**src/rtl/riscv_mc_pkg.sv**
```systemverilog
// Shared encodings for the multicycle RISC-V control unit: FSM states,
// opcodes and datapath select / ALU codes.
package riscv_mc_pkg;

    localparam int unsigned STATE_W  = 4;
    localparam int unsigned OP_W     = 7;
    localparam int unsigned FUNCT3_W = 3;
    localparam int unsigned ALUCTL_W = 3;
    localparam int unsigned SEL_W    = 2;

    typedef enum logic [STATE_W-1:0] {
        S_FETCH    = 4'd0,
        S_DECODE   = 4'd1,
        S_MEMADR   = 4'd2,
        S_MEMREAD  = 4'd3,
        S_MEMWB    = 4'd4,
        S_MEMWRITE = 4'd5,
        S_EXECUTER = 4'd6,
        S_EXECUTEI = 4'd7,
        S_ALUWB    = 4'd8,
        S_BEQ      = 4'd9,
        S_JAL      = 4'd10
    } state_e;

    localparam logic [OP_W-1:0] OP_LOAD  = 7'b0000011;
    localparam logic [OP_W-1:0] OP_STORE = 7'b0100011;
    localparam logic [OP_W-1:0] OP_RTYPE = 7'b0110011;
    localparam logic [OP_W-1:0] OP_ITYPE = 7'b0010011;
    localparam logic [OP_W-1:0] OP_JAL   = 7'b1101111;
    localparam logic [OP_W-1:0] OP_BEQ   = 7'b1100011;

    localparam logic [SEL_W-1:0] ALUOP_ADD   = 2'b00;
    localparam logic [SEL_W-1:0] ALUOP_SUB   = 2'b01;
    localparam logic [SEL_W-1:0] ALUOP_FUNCT = 2'b10;

    localparam logic [ALUCTL_W-1:0] ALU_ADD = 3'b000;
    localparam logic [ALUCTL_W-1:0] ALU_SUB = 3'b001;
    localparam logic [ALUCTL_W-1:0] ALU_AND = 3'b010;
    localparam logic [ALUCTL_W-1:0] ALU_OR  = 3'b011;
    localparam logic [ALUCTL_W-1:0] ALU_SLT = 3'b101;

    localparam logic [SEL_W-1:0] RES_ALUOUT    = 2'b00;
    localparam logic [SEL_W-1:0] RES_DATA      = 2'b01;
    localparam logic [SEL_W-1:0] RES_ALURESULT = 2'b10;

    localparam logic [SEL_W-1:0] SRCA_PC    = 2'b00;
    localparam logic [SEL_W-1:0] SRCA_OLDPC = 2'b01;
    localparam logic [SEL_W-1:0] SRCA_RS1   = 2'b10;

    localparam logic [SEL_W-1:0] SRCB_RS2  = 2'b00;
    localparam logic [SEL_W-1:0] SRCB_IMM  = 2'b01;
    localparam logic [SEL_W-1:0] SRCB_FOUR = 2'b10;

    localparam logic [SEL_W-1:0] IMM_I = 2'b00;
    localparam logic [SEL_W-1:0] IMM_S = 2'b01;
    localparam logic [SEL_W-1:0] IMM_B = 2'b10;
    localparam logic [SEL_W-1:0] IMM_J = 2'b11;

    // Immediate format depends only on the opcode, independent of state.
    function automatic logic [SEL_W-1:0] imm_src_of(input logic [OP_W-1:0] op);
        case (op)
            OP_STORE: return IMM_S;
            OP_BEQ:   return IMM_B;
            OP_JAL:   return IMM_J;
            default:  return IMM_I;
        endcase
    endfunction

endpackage

```
**src/rtl/alu_decoder.sv**
```systemverilog
// Maps the FSM's ALUOp plus instruction funct fields to an ALU operation.
module alu_decoder
    import riscv_mc_pkg::*;
(
    input  logic [SEL_W-1:0]    alu_op,
    input  logic [FUNCT3_W-1:0] funct3,
    input  logic                op5,
    input  logic                funct7,
    output logic [ALUCTL_W-1:0] alu_control
);

    always_comb begin
        alu_control = ALU_ADD;
        case (alu_op)
            ALUOP_ADD: alu_control = ALU_ADD;
            ALUOP_SUB: alu_control = ALU_SUB;
            ALUOP_FUNCT: begin
                case (funct3)
                    // Only R-type (op[5]=1) can encode sub; addi ignores funct7.
                    3'b000:  alu_control = (op5 & funct7) ? ALU_SUB : ALU_ADD;
                    3'b010:  alu_control = ALU_SLT;
                    3'b110:  alu_control = ALU_OR;
                    3'b111:  alu_control = ALU_AND;
                    default: alu_control = ALU_ADD;
                endcase
            end
            default: alu_control = ALU_ADD;
        endcase
    end

endmodule

```
**src/rtl/multicycle_control_unit.sv**
```systemverilog
// Moore-style control FSM for a multicycle RISC-V core; the state register
// is the only storage, all control outputs decode from state and opcode.
module multicycle_control_unit
    import riscv_mc_pkg::*;
(
    input  logic                clk,
    input  logic                reset,
    input  logic [OP_W-1:0]     op,
    input  logic [FUNCT3_W-1:0] funct3,
    input  logic                funct7,
    input  logic                Zero,
    output logic                PCWrite,
    output logic                AdrSrc,
    output logic                MemWrite,
    output logic                IRWrite,
    output logic                RegWrite,
    output logic [SEL_W-1:0]    ResultSrc,
    output logic [SEL_W-1:0]    ALUSrcA,
    output logic [SEL_W-1:0]    ALUSrcB,
    output logic [SEL_W-1:0]    ImmSrc,
    output logic [ALUCTL_W-1:0] ALUControl,
    output logic [STATE_W-1:0]  state
);

    state_e           state_q;
    state_e           state_d;
    logic             pc_update;
    logic             branch;
    logic             mem_write_s;
    logic             ir_write_s;
    logic             reg_write_s;
    logic [SEL_W-1:0] alu_op;

    always_ff @(posedge clk or posedge reset) begin
        if (reset) state_q <= S_FETCH;
        else       state_q <= state_d;
    end

    // Next-state and per-state control decode.
    always_comb begin
        state_d     = state_q;
        pc_update   = 1'b0;
        branch      = 1'b0;
        mem_write_s = 1'b0;
        ir_write_s  = 1'b0;
        reg_write_s = 1'b0;
        AdrSrc      = 1'b0;
        ResultSrc   = RES_ALUOUT;
        ALUSrcA     = SRCA_PC;
        ALUSrcB     = SRCB_RS2;
        alu_op      = ALUOP_ADD;
        case (state_q)
            S_FETCH: begin
                ir_write_s = 1'b1;
                ALUSrcB    = SRCB_FOUR;
                ResultSrc  = RES_ALURESULT;
                pc_update  = 1'b1;
                state_d    = S_DECODE;
            end
            S_DECODE: begin
                ALUSrcA = SRCA_OLDPC;
                ALUSrcB = SRCB_IMM;
                case (op)
                    OP_LOAD, OP_STORE: state_d = S_MEMADR;
                    OP_RTYPE:          state_d = S_EXECUTER;
                    OP_ITYPE:          state_d = S_EXECUTEI;
                    OP_JAL:            state_d = S_JAL;
                    OP_BEQ:            state_d = S_BEQ;
                    default:           state_d = S_FETCH;
                endcase
            end
            S_MEMADR: begin
                ALUSrcA = SRCA_RS1;
                ALUSrcB = SRCB_IMM;
                state_d = (op == OP_LOAD) ? S_MEMREAD : S_MEMWRITE;
            end
            S_MEMREAD: begin
                AdrSrc  = 1'b1;
                state_d = S_MEMWB;
            end
            S_MEMWB: begin
                ResultSrc   = RES_DATA;
                reg_write_s = 1'b1;
                state_d     = S_FETCH;
            end
            S_MEMWRITE: begin
                AdrSrc      = 1'b1;
                mem_write_s = 1'b1;
                state_d     = S_FETCH;
            end
            S_EXECUTER: begin
                ALUSrcA = SRCA_RS1;
                alu_op  = ALUOP_FUNCT;
                state_d = S_ALUWB;
            end
            S_EXECUTEI: begin
                ALUSrcA = SRCA_RS1;
                ALUSrcB = SRCB_IMM;
                alu_op  = ALUOP_FUNCT;
                state_d = S_ALUWB;
            end
            S_ALUWB: begin
                reg_write_s = 1'b1;
                state_d     = S_FETCH;
            end
            S_BEQ: begin
                ALUSrcA = SRCA_RS1;
                alu_op  = ALUOP_SUB;
                branch  = 1'b1;
                state_d = S_FETCH;
            end
            S_JAL: begin
                ALUSrcA   = SRCA_OLDPC;
                ALUSrcB   = SRCB_FOUR;
                pc_update = 1'b1;
                state_d   = S_ALUWB;
            end
            default: state_d = S_FETCH;
        endcase
    end

    // Write enables are held off for as long as reset is asserted.
    assign PCWrite  = ~reset & (pc_update | (branch & Zero));
    assign IRWrite  = ~reset & ir_write_s;
    assign RegWrite = ~reset & reg_write_s;
    assign MemWrite = ~reset & mem_write_s;
    assign ImmSrc   = imm_src_of(op);
    assign state    = state_q;

    alu_decoder u_alu_decoder (
        .alu_op      (alu_op),
        .funct3      (funct3),
        .op5         (op[5]),
        .funct7      (funct7),
        .alu_control (ALUControl)
    );

endmodule
```
**config.mk**
```make
export PLATFORM = ihp-sg13g2
export DESIGN_NAME = multicycle_control_unit
export DESIGN_NICKNAME = d
export VERILOG_FILES = /design/src/rtl/riscv_mc_pkg.sv /design/src/rtl/alu_decoder.sv /design/src/rtl/multicycle_control_unit.sv
export SDC_FILE = /design/constraint.sdc
export NUM_CORES = 1
export LEC_CHECK = 0
export BUFFER_PORTS_ARGS = -buffer_cell sg13g2_buf_2
export CORE_AREA = 30 30 93 96
export CTS_CLUSTER_DIAMETER = 150
export DETAILED_ROUTE_END_ITERATION = 10
export DIE_AREA = 0 0 123 126
export HOLD_SLACK_MARGIN = 0.05
export PLACE_DENSITY = 0.57
export RECOVER_POWER = 100
export SYNTH_ARGS = -nofsm -noshare
export SYNTH_HDL_FRONTEND = slang
export SYNTH_HIERARCHICAL = 1
export SYNTH_SLANG_ARGS = --single-unit
```
**constraint.sdc**
```tcl
create_clock -name clk -period 1 [get_ports clk]
set_input_delay 0.1 -clock clk [delete_from_list [all_inputs] [get_ports clk]]
set_output_delay 0.1 -clock clk [all_outputs]
set_load 0.01 [all_outputs]
```
**ihp-sg13g2_excerpts/config.mk**
```make
# From ihp-sg13g2/config.mk (excerpt)
# The design's config.mk overrides what is set with ?=.
export DONT_USE_CELLS += \
sg13g2_lgcp_1 \
sg13g2_sighold \
sg13g2_slgcp_1 \
sg13g2_dfrbp_2
export CORE_MARGIN ?= 17.5
export PLACE_DENSITY ?= 0.65
export MIN_ROUTING_LAYER    ?= Metal2
export MAX_ROUTING_LAYER    ?= Metal5
```
**ihp-sg13g2_excerpts/tech.lef**
```lef
# From ihp-sg13g2/lef/sg13g2_tech.lef (excerpt)
LAYER Metal1
  TYPE ROUTING ;
  DIRECTION HORIZONTAL ;
  PITCH 0.42 ;
  WIDTH 0.16 ;
END Metal1
LAYER Metal2
  TYPE ROUTING ;
  DIRECTION VERTICAL ;
  PITCH 0.48 ;
  WIDTH 0.20 ;
END Metal2
LAYER Metal3
  TYPE ROUTING ;
  DIRECTION HORIZONTAL ;
  PITCH 0.42 ;
  WIDTH 0.20 ;
END Metal3
LAYER Metal4
  TYPE ROUTING ;
  DIRECTION VERTICAL ;
  PITCH 0.48 ;
  WIDTH 0.20 ;
END Metal4
LAYER Metal5
  TYPE ROUTING ;
  DIRECTION HORIZONTAL ;
  PITCH 0.42 ;
  WIDTH 0.20 ;
END Metal5
# From ihp-sg13g2/lef/sg13g2_stdcell.lef (excerpt)
SITE CoreSite
  CLASS CORE ;
  SIZE 0.48 BY 3.78 ;
END CoreSite
```
**ihp-sg13g2_excerpts/setRC.tcl**
```tcl
# From ihp-sg13g2/setRC.tcl (excerpt)
# kohm/um and pF/um, for estimates until the routed wires are extracted.
set_layer_rc -layer Metal2 -resistance 2.53519E-03 -capacitance 1.69121E-04
set_layer_rc -layer Metal3 -resistance 1.54329E-03 -capacitance 1.82832E-04
set_layer_rc -layer Metal4 -resistance 6.31424E-04 -capacitance 1.66454E-04
set_layer_rc -layer Metal5 -resistance 6.84051E-04 -capacitance 8.57431E-05
set_wire_rc -signal -resistance 2.07259E-03 -capacitance 1.73072E-04
set_wire_rc -clock -resistance 2.48603E-03 -capacitance 1.44812E-04
```
**ihp-sg13g2_excerpts/cells.lib**
```liberty
/* An excerpt, not the whole library; the values are those that the flow read. Cells: for some kinds
   of gate, the type with the most instances after synthesis (run 1). Some cells of the worst setup
   path after layout (run 1) are included. Some of that path's arcs have their delay table, in full.
   The other tables are samples, cut to their first index points. Other cells, attributes and tables
   are omitted. */
/* ihp-sg13g2/lib/sg13g2_stdcell_typ_1p20V_25C.lib */
library (sg13g2_stdcell_typ_1p20V_25C) {
  delay_model : table_lookup;
  capacitive_load_unit (1,pf);
  leakage_power_unit : "1pW";
  time_unit : "1ns";
  voltage_unit : "1V";
  nom_temperature : 25;
  nom_voltage : 1.2;
  operating_conditions (sg13g2_stdcell_typ_1p20V_25C) {
    process : 1;
    temperature : 25;
    voltage : 1.2;
  }
  power_lut_template (POWER_7x7ds1) {
    variable_1 : input_transition_time;
    variable_2 : total_output_net_capacitance;
  }
  lu_table_template (TIMING_DELAY_7x7ds1) {
    variable_1 : input_net_transition;
    variable_2 : total_output_net_capacitance;
  }
  cell (sg13g2_a21oi_1) {
    area : 9.072;
    cell_leakage_power : 114.477;
    pin (Y) {
      direction : "output";
      function : "!((A1*A2)+B1)";
      max_capacitance : 0.3;
      internal_power () {
        related_pin : "B1";
        rise_power (POWER_7x7ds1) {
          index_1 ("0.0186, 0.0966, 0.174");
          index_2 ("0.001, 0.0234, 0.039");
          values ( \
            "0.00220478, 0.00264468, 0.0026041", \
            "0.00214634, 0.00240001, 0.00244723", \
            "0.00229774, 0.00232475, 0.00238325" \
          );
        }
      }
    }
    pin (A1) {
      direction : "input";
      capacitance : 0.00301392;
    }
    pin (A2) {
      direction : "input";
      capacitance : 0.00304949;
    }
    pin (B1) {
      direction : "input";
      capacitance : 0.00287829;
    }
  }
  cell (sg13g2_buf_1) {
    area : 7.2576;
    pin (X) {
      direction : "output";
      function : "A";
      max_capacitance : 0.3;
      timing () {
        related_pin : "A";
        timing_sense : positive_unate;
        timing_type : combinational;
        cell_fall (TIMING_DELAY_7x7ds1) {
          index_1 ("0.0186, 0.0966, 0.174, 0.3294, 0.6408, 1.263, 2.5074");
          index_2 ("0.001, 0.0234, 0.039, 0.0648, 0.108, 0.18, 0.3");
          values ( \
            "0.0526983, 0.107891, 0.142774, 0.200168, 0.296146, 0.455843, 0.722237", \
            "0.0854813, 0.142136, 0.177085, 0.234525, 0.330515, 0.491617, 0.756459", \
            "0.105421, 0.163464, 0.198522, 0.256115, 0.352066, 0.511884, 0.778005", \
            "0.132725, 0.194589, 0.229552, 0.287209, 0.383192, 0.54323, 0.809102", \
            "0.16867, 0.237272, 0.27227, 0.32979, 0.425438, 0.585066, 0.851331", \
            "0.212305, 0.292907, 0.329177, 0.387075, 0.482603, 0.641712, 0.908017", \
            "0.262584, 0.362418, 0.402889, 0.463657, 0.559591, 0.719389, 0.985341" \
          );
        }
      }
    }
    pin (A) {
      direction : "input";
      capacitance : 0.00226339;
    }
  }
  cell (sg13g2_dfrbpq_2) {
    area : 50.8032;
    pin (Q) {
      direction : "output";
      function : "IQ";
      max_capacitance : 0.6;
      timing () {
        related_pin : "CLK";
        timing_sense : non_unate;
        timing_type : rising_edge;
        cell_fall (TIMING_DELAY_7x7ds1) {
          index_1 ("0.0186, 0.0966, 0.174, 0.3294, 0.6408, 1.263, 2.5074");
          index_2 ("0.001, 0.0468, 0.078, 0.1296, 0.216, 0.36, 0.6");
          values ( \
            "0.166796, 0.229169, 0.264228, 0.321604, 0.417295, 0.576601, 0.841756", \
            "0.204373, 0.266674, 0.301771, 0.359087, 0.454836, 0.614001, 0.879566", \
            "0.229688, 0.291984, 0.327085, 0.384473, 0.480137, 0.639458, 0.904642", \
            "0.266348, 0.328652, 0.363775, 0.42114, 0.516847, 0.676008, 0.941281", \
            "0.317347, 0.379652, 0.414753, 0.472102, 0.567793, 0.727, 0.992259", \
            "0.386113, 0.448498, 0.483598, 0.540978, 0.636648, 0.795895, 1.06114", \
            "0.47277, 0.535037, 0.570129, 0.627507, 0.723248, 0.882508, 1.14765" \
          );
        }
      }
    }
    pin (CLK) {
      direction : "input";
      capacitance : 0.00277906;
    }
    pin (D) {
      direction : "input";
      capacitance : 0.00142328;
    }
    pin (RESET_B) {
      direction : "input";
      capacitance : 0.00513072;
    }
    ff (IQ,IQN) {
      clear : "RESET_B'";
      clocked_on : "CLK";
      next_state : "D";
    }
  }
  cell (sg13g2_nand2b_1) {
    area : 9.072;
    cell_leakage_power : 128.618;
    pin (Y) {
      direction : "output";
      function : "!(!A_N*B)";
      max_capacitance : 0.3;
    }
    pin (A_N) {
      direction : "input";
      capacitance : 0.00224218;
    }
    pin (B) {
      direction : "input";
      capacitance : 0.00302537;
    }
  }
  cell (sg13g2_nor2_1) {
    area : 7.2576;
    cell_leakage_power : 82.9235;
    pin (Y) {
      direction : "output";
      function : "!(A+B)";
      max_capacitance : 0.3;
      internal_power () {
        related_pin : "B";
        rise_power (POWER_7x7ds1) {
          index_1 ("0.0186, 0.0966, 0.174");
          index_2 ("0.001, 0.0234, 0.039");
          values ( \
            "0.00214703, 0.00254861, 0.00255102", \
            "0.00206685, 0.00230515, 0.00233929", \
            "0.00221496, 0.00228389, 0.00230219" \
          );
        }
      }
    }
    pin (A) {
      direction : "input";
      capacitance : 0.00304068;
    }
    pin (B) {
      direction : "input";
      capacitance : 0.00291906;
    }
  }
}
```
### Word level (Yosys, flattened, before mapping)

Index checks and enable logic that the tools add are counted.

* input port bits: 14
* bits in registers: 4
* logic and storage cells: 58
* latch bits: 0
* memory bits (read-only): 0
* memory bits (writable): 0
* memories kept: 0

* eq/ne operators: 21
* divide/modulo/power cells: 0
* muxes and demuxes: 17
* bitwise gates (word level): 8
* reduce and logical (&&, ||, !) cells: 11
* shifts and indexed selects: 0
* multiply operators: 0
* $add $sub $neg: 0
* order comparisons: 0

Operators by type and width (count)
* one-hot mux 4 bit (5 select lines): 2
* == test 4 x 3 -> 1 bit, second input constant: 4
* one-hot mux 2 bit (2 select lines): 4
* == test 7 x 6 -> 1 bit, second input constant: 2
* == test 7 bit, second input constant: 2
* == test 4 bit, second input constant: 3
* one-hot mux 3 bit (4 select lines): 1
* OR reduction 2 bit: 6
* == test 4 x 2 -> 1 bit, second input constant: 2
* == test 7 x 2 -> 1 bit, second input constant: 1
* == test 7 x 5 -> 1 bit, second input constant: 1
* 2-to-1 mux 1 bit: 7
* AND 1 bit: 6
* == test 3 bit, second input constant: 2
* one-hot mux 2 bit (3 select lines): 1
* one-hot mux 3 bit (2 select lines): 1
* OR reduction 3 bit: 2
* == test 4 x 1 -> 1 bit, second input constant: 1
* zero test 4 bit: 1
* OR reduction 4 bit: 1
* == test 3 x 2 -> 1 bit, second input constant: 1
* zero test 3 bit: 1
* 2-to-1 mux 3 bit: 1
* == test 2 x 1 -> 1 bit, second input constant: 1
* other kinds (3): 3

### Depth between registers and ports, before layout

Gate-level depths: netlist (run 1).

* depth after elaboration: 5
* depth in mapped cells: 5
* depth with buffers taken out: 5

### Cells and area by module

The synthesis (run 1) kept the hierarchy.

Modules (own cells, without submodules)
* multicycle_control_unit: instances 1, cells each 72, seq. area each 196.0 um^2, area an instance 843.7 um^2
* alu_decoder: instances 1, cells each 9, seq. area each 0.0 um^2, area an instance 87.1 um^2

### Least setup slack after synthesis (run 1)

OpenSTA, ideal clock, no wires.

* path kind: register to output
* from: reg state_q[2] (netlist: state[2])
* to: out ALUControl[2]
* cell stages (with the launch flop): 6
* data arrival time: 826 ps
* setup slack: 74 ps
* data required time: 900 ps
* cells stage by stage: dfrbpq_1 -> buf_2 -> nand2b_1 -> nor2_1 -> nand3b_1 -> nor3_1

* word-level cells in the longest chain between the ends: 5
* elaborated cells on any way between the ends: 8

Ends and longest elaborated chain
* from (decl): line multicycle_control_unit.sv:25 `state_e state_q;`
* from (signal assigned): line multicycle_control_unit.sv:36 `else state_q <= state_d;`
* == test 4 x 3 -> 1 bit: line multicycle_control_unit.sv:52 `case (state_q)`
* OR reduction 2 bit (no line)
* one-hot mux 2 bit (2 select lines) *: line multicycle_control_unit.sv:52
* named net alu_op[1]: line multicycle_control_unit.sv:32 `logic [SEL_W-1:0] alu_op;`
* == test 2 bit / == test 2 x 1 -> 1 bit (equally long branches): line alu_decoder.sv:14 `case (alu_op)`
* one-hot mux 3 bit (2 select lines) *: line alu_decoder.sv:14
* to (decl): line multicycle_control_unit.sv:21 `output logic [ALUCTL_W-1:0] ALUControl,`

Mark *: on every way through the listed nets, which the timed path passes. The rest lies on a longest branch.

### Worst setup path after layout (run 1)

* from: reg state_q[3] (netlist: state[3])
* to: out ALUControl[0]

Same word-level chain as after synthesis.

### The excerpt's cells in the synthesized netlist (run 1)

Instances and area
* nor2_1: count 15, total area 108.9 um^2
* a21oi_1: count 6, total area 54.4 um^2
* nand2b_1: count 5, total area 45.4 um^2
* buf_1: count 2, total area 14.5 um^2
* other types (20): count 53, total area 707.6 um^2
* total: count 81, total area 930.7 um^2

### Slew, load and delay along the final worst setup path (run 1)

With extracted wires. A load is pins plus wire; the timer also models wire resistance, so a delay can differ from the table's value at that load.

* path kind: register to output
* clock arrival at the launching flip-flop: 0.1375 ns

Arc by arc
* dfrbpq_2: timing arc CLK to Q, edges rise to fall, wire delay to the input 0.0000 ns, input transition 0.0320 ns, fanout 4, load capacitance 0.0198 pF, cell delay 0.1988 ns
* buf_1: timing arc A to X, edges fall to fall, wire delay to the input 0.0002 ns, input transition 0.0430 ns, fanout 1, load capacitance 0.0094 pF, cell delay 0.0838 ns
* nand2b_2: timing arc B to Y, edges fall to rise, wire delay to the input 0.0002 ns, input transition 0.0385 ns, fanout 2, load capacitance 0.0133 pF, cell delay 0.0443 ns
* nor2_2: timing arc B to Y, edges rise to fall, wire delay to the input 0.0002 ns, input transition 0.0443 ns, fanout 3, load capacitance 0.0152 pF, cell delay 0.0478 ns
* or2_1: timing arc A to X, edges fall to fall, wire delay to the input 0.0002 ns, input transition 0.0386 ns, fanout 1, load capacitance 0.0034 pF, cell delay 0.1072 ns
* a221oi_1: timing arc A2 to Y, edges fall to rise, wire delay to the input 0.0000 ns, input transition 0.0287 ns, fanout 1, load capacitance 0.0030 pF, cell delay 0.1404 ns
* buf_2: timing arc A to X, edges rise to rise, wire delay to the input 0.0000 ns, input transition 0.1090 ns, fanout 1, load capacitance 0.0132 pF, cell delay 0.1164 ns

* data arrival time: 0.8772 ns
* data required time: 0.9000 ns
* setup slack: 0.0228 ns

==> results of run 1 <==
## metal layers
metal / up-vias / routed length (um)
Metal5: - / 0
Metal4: 0 / 6
Metal3: 2 / 1420
Metal2: 296 / 1780
Metal1: 374 / -
## final cells by class
class,instances,area (sq um)
fill,279,2560
multi-input combinational,68,713
timing repair buffer,49,477
sequential,4,203
inverter,5,32.7
clock buffer,3,27.2
## cell families (layout without fill, tap and decap cells)
logic type      count (synthesis)  after routing  share of synthesized area [%]
compound gates                 14             14                           15.4
simple gates                   50             50                           50.9
buf+inv                         9             57                           6.43
xor+xnor                        4              4                           6.24
flops                           4              4                           21.1
## power groups by stage
stage	clock network, mW	registers, mW	logic, mW
4_1_cts	0.101	0.271	0.456
5_1_grt	0.109	0.278	0.527
3_5_place_dp	0	0.274	0.414
3_3_place_gp	0	0.273	0.409
2_1_floorplan	0	0.269	0.230
6_report	0.0991	0.276	0.466
## stage by stage
stage	power, mW	util (%)	setup WS (ps)
2_1_floorplan	0.499	-	73.9
3_3_place_gp	0.682	31.7	79.9
3_5_place_dp	0.688	31.7	81.5
4_1_cts	0.827	33.8	-3.81
5_1_grt	0.914	36.2	-34.6
6_report	0.841	36.2	22.8
## worst max-delay path: stages (launching register included)
cell,delay [ps]
dfrbpq_2,200
buf_1,80
nand2b_2,40
nor2_2,50
or2_1,110
a221oi_1,140
buf_2,120
## cells in the final DEF (no fill, tap or decap)
master    Yosys  routed
a21o_1        1       1
a21oi_1       6       5
a21oi_2       0       1
a221oi_1      2       2
a22oi_1       1       1
and2_1        2       2
buf_1         2      12
buf_2         2      35
buf_4         0       2
buf_8         0       3
dfrbpq_2      0       4
inv_1         5       4
inv_4         0       1
nand2_1       4       3
nand2_2       1       2
nand2b_1      5       3
nand2b_2      0       2
nand3_1       3       3
nand3b_1      4       4
nor2_1       15      12
nor2_2        0       3
nor2b_1       2       2
nor3_1        7       6
nor3_2        3       4
nor4_2        1       1
o21ai_1       4       4
or2_1         2       2
or3_1         1       1
xnor2_1       3       3
xor2_1        1       1
## timing repair
item	4_1_cts	5_1_grt
pin swaps	1	3
resized for setup	9	16
gates cloned	0	0
setup endpoints to repair	10	10
setup buffers	4	2
## path summary, 6_finish.rpt
path	start	to	slack, ps	cells after the start
setup / recovery	state[3]	ALUControl[0]	20	6
setup reg to reg	state[1]	state[1]	210	5
hold reg to reg	state[0]	state[0]	400	2
max in group asynchronous	reset	state[2]	680	2
hold / removal	op[4]	state[2]	180	3
min in group asynchronous	reset	state[3]	300	2
==> impl_metrics.json, run 1 <==
{
  "outcome": "complete, no violations",
  "std_cell_rows": 17,
  "cp_max_fo": 4,
  "placed_cells": 120,
  "postSynthNetCount": 95,
  "wl_per_cell_um": 24.9,
  "cts_max_level": 1,
  "dpl.hpwl_um": 2720,
  "portBuffers": 33,
  "synthTopCellsByArea": "dfrbpq_1 (21%), nor2_1 (12%), nor3_1 (6.8%), a21oi_1 (5.8%), nand3b_1 (5.5%)",
  "switching_power_mw": 0.298,
  "path_class": "register to primary output",
  "hp-class": "primary input to register",
  "combinationalPowerShare_pct": 55.4,
  "grt_pass1_wl_um": 4670,
  "tightest_slew_ps": 191,
  "ys_ff_latch": 4,
  "ys_top_cells_by_count": "nor2_1 (15), nor3_1 (7), a21oi_1 (6)",
  "grt_max_degree": 9,
  "holdBufCountCts": 0,
  "grtUsagemetal2_pct": 6.72,
  "drc": 0,
  "busiest_layer": "Metal2",
  "p_int_mw": 0.542,
  "p_leak_nw": 167,
  "cp.arrival_ps": 880,
  "clock-root-buffer": "buf_2",
  "grt-ovfl-total": 0,
  "path_clk_slew_ps": 30,
  "slew_violations": 0,
  "cellPowerDensity_nw_per_um2": 579,
  "largest_reg_flops": 4,
  "initial_core_util_pct": 23.2,
  "rsz0062_at_grt": "yes",
  "clock_latency_ps": 140,
  "post_dp_cell_area_sq_um": 1270,
  "netlist.area_leader.share_pct": 21.1,
  "track_usage_pct": 2.76,
  "gp_congestion": 0.536,
  "fin_area_sq_um": 1450,
  "hold_ws_ps": 179,
  "clock_path_buffers": 2,
  "final_cells": 129,
  "ys_types": 24,
  "die_w_um": 123,
  "sw_frac_of_total_pct": 35.5,
  "clkSinkCount": 4,
  "grt.metal4_usage_pct": 0,
  "hold_viol_final": 0,
  "synth_ff_type": "dfrbpq_1",
  "ant_nets": 0,
  "die-area_sq_um": 15500,
  "max_freq_mhz": 1020,
  "syn_to_final_growth_pct": 56.1,
  "min_period_ps": 977,
  "yosysSeqAreaShare_pct": 21.1,
  "cts_tree": "done",
  "worstPathRequired_ps": 900,
  "grt_pass1_vias": 703,
  "viasPerCell": 5.21,
  "use_metal3_pct": 4.57,
  "routed_wl_um": 3210,
  "drv_fanout": 0,
  "yosysWarnings": 4,
  "firstDrtPassIters": 4,
  "vias": 672,
  "numCtsBuffers": 3,
  "syn_inst": 81,
  "syn_area_per_cell_sq_um": 11.5,
  "nets": 145,
  "power_frac_seq_pct": 32.8,
  "max-vdd-ir-drop_mv": 8.81,
  "die_y_um": 126,
  "drv_cap": 0,
  "finalSetupViolations": 0,
  "syn_area_sq_um": 931,
  "clkPwrFrac_pct": 11.8,
  "fin_skew_ps": 3.73,
  "fin_crit_sh_pct": 97.7,
  "start_kind": "register",
  "yosys.cell_count.top_type": "nor2_1",
  "drive_above_1_share_pct": 45.0,
  "core_sq_um": 4010,
  "drtIter0Drc": 61,
  "critPathCaptureType": "primary output",
  "antenna_found_initial": 0,
  "diodes": 0,
  "num_tap_cells": 0,
  "io-pin-count": 34,
  "slew_headroom_pct": 92.4,
  "yosysTopAreaCell": "dfrbpq_1",
  "tns_ps": 0
}
Power figures use the tool's default switching activity.
==> run 2, diff against run 1 <==
Settings changed: SETUP_SLACK_MARGIN from default to 0.3.
==> impl_metrics.json, run 2 (synthesis results as in run 1) <==
{
  "final_common_cell": "buf_2",
  "die_w_um": 123,
  "grt_pass1_vias": 760,
  "grt-ovfl-total": 0,
  "finalPower_mw": 0.968,
  "initial_core_util_pct": 23.2,
  "grt_pass1_wl_um": 5020,
  "drive_above_1_share_pct": 52.7,
  "fin_skew_ps": 5.67,
  "rr_startpoint": "state[2]",
  "syn_to_final_growth_pct": 101,
  "track_usage_pct": 2.98,
  "largest_reg_flops": 4,
  "clock-root-buffer": "buf_2",
  "portBuffers": 33,
  "worstPathRequired_ps": 900,
  "slew_violations": 0,
  "drc": 0,
  "gp_congestion": 0.542,
  "io-pin-count": 34,
  "clock_path_buffers": 2,
  "core_sq_um": 4010,
  "grt_max_degree": 9,
  "cellPowerDensity_nw_per_um2": 518,
  "clkSinkCount": 4,
  "drv_cap": 0,
  "drtIter0Drc": 37,
  "vias": 787,
  "fin_crit_sh_pct": 97.8,
  "max-vdd-ir-drop_mv": 2.83,
  "start_kind": "register",
  "post_dp_cell_area_sq_um": 1290,
  "fin_area_sq_um": 1870,
  "numCtsBuffers": 3,
  "die-area_sq_um": 15500,
  "die_y_um": 126,
  "nets": 163,
  "reg2regPathDepth": 6,
  "rsz0062_at_grt": "yes",
  "hold_viol_final": 0,
  "cts_max_level": 1,
  "setup.worst_path.end": "ALUControl[0]",
  "diodes": 0,
  "path_clk_slew_ps": 30,
  "viasPerCell": 5.32,
  "routed_wl_um": 3620,
  "dpl.hpwl_um": 2600,
  "wl_per_cell_um": 24.5,
  "slew_headroom_pct": 94.3,
  "outcome": "complete, no violations",
  "final_cell_mix": "buf_2 (36), buf_1 (21), buf_8 (11)",
  "crit_start": "state[3]",
  "tightest_slew_ps": 142,
  "cts_tree": "done",
  "min_period_ps": 978,
  "std_cell_rows": 17,
  "num_tap_cells": 0,
  "finalSetupViolations": 0,
  "antenna_found_initial": 0,
  "hp-class": "primary input to register",
  "p_leak_nw": 149,
  "cp.arrival_ps": 880,
  "ff2ff_setup_slack_ps": 100,
  "ant_nets": 0,
  "drv_fanout": 0,
  "firstDrtPassIters": 4,
  "max_freq_mhz": 1020,
  "path_class": "register to primary output",
  "critPathCaptureType": "primary output",
  "r2r_end": "state[2]",
  "clock_latency_ps": 140,
  "cp_max_fo": 3,
  "holdBufCountCts": 0
}
[run 2: cell types whose count changed in the layout (fill, tap and decap cells not counted), moves of 2 or more]
cell	previous run	this run
nor3_2	4	7
nor2_1	12	7
buf_16	0	3
buf_1	12	21
buf_8	3	11
nor3_1	6	3
buf_4	2	0
nor2_2	3	8
[run 2: repair_timing]
action	in CTS	in global routing
endpoints found under the hold margin	0	0
pin swaps	14	5
setup endpoints to repair	22	23
setup buffers	18	7
resized for setup	30	20
[run 2: final cells by class]
| class | count | area [sq um] |
|---|---|---|
| clock buffer | 4 | 34.5 |
| fill | 265 | 2140 |
| inverter | 5 | 32.7 |
| multi-input combinational | 68 | 758 |
| sequential | 4 | 203 |
| timing repair buffer | 67 | 840 |
[run 2: worst min-delay path by stage]
stage / depth (start not counted) / start / slack, ps / endpoint
floorplan: 2 / op[4] / 220 / state[2]
global placement: 3 / op[4] / 320 / state[2]
detailed placement: 3 / op[4] / 320 / state[2]
CTS: 4 / op[6] / 210 / state[0]
global route: 4 / op[6] / 210 / state[0]
finish: 4 / op[6] / 210 / state[0]
[run 2: through the flow]
stage / cells / worst slack [ps] / utilization, % / setup TNS (ps) / hold WS (ps)
after CTS: 141 / 43.4 / 41.8 / 0 / 210
after global placement: 119 / 143 / 32.2 / 0 / 320
after global routing: 148 / -35.7 / 46.6 / -98.6 / 214
after detailed placement: 119 / 133 / 32.2 / 0 / 323
after floorplan: 81 / 137 / - / 0 / 219
final: 148 / 21.7 / 46.6 / 0 / 206
[run 2: report_power, final]
group | switching, mW | internal, mW
clock network | 0.0403 | 0.0697
logic | 0.284 | 0.298
registers | 0.0230 | 0.253
total | 0.347 | 0.621
[run 2: worst max-delay path, cell delays in order (launching register included)]
cell,delay [ps]
dfrbpq_2,200
nand2b_1,120
nor2_2,80
buf_1,90
nor2_1,40
a221oi_1,90
buf_2,130
[run 2: layer usage]
metal / up-vias / wire length (um) / GRT usage (%)
Metal5: - / 0 / 0
Metal4: 0 / 74 / 0
Metal3: 23 / 1680 / 5.18
Metal2: 351 / 1870 / 6.96
Metal1: 413 / - / -
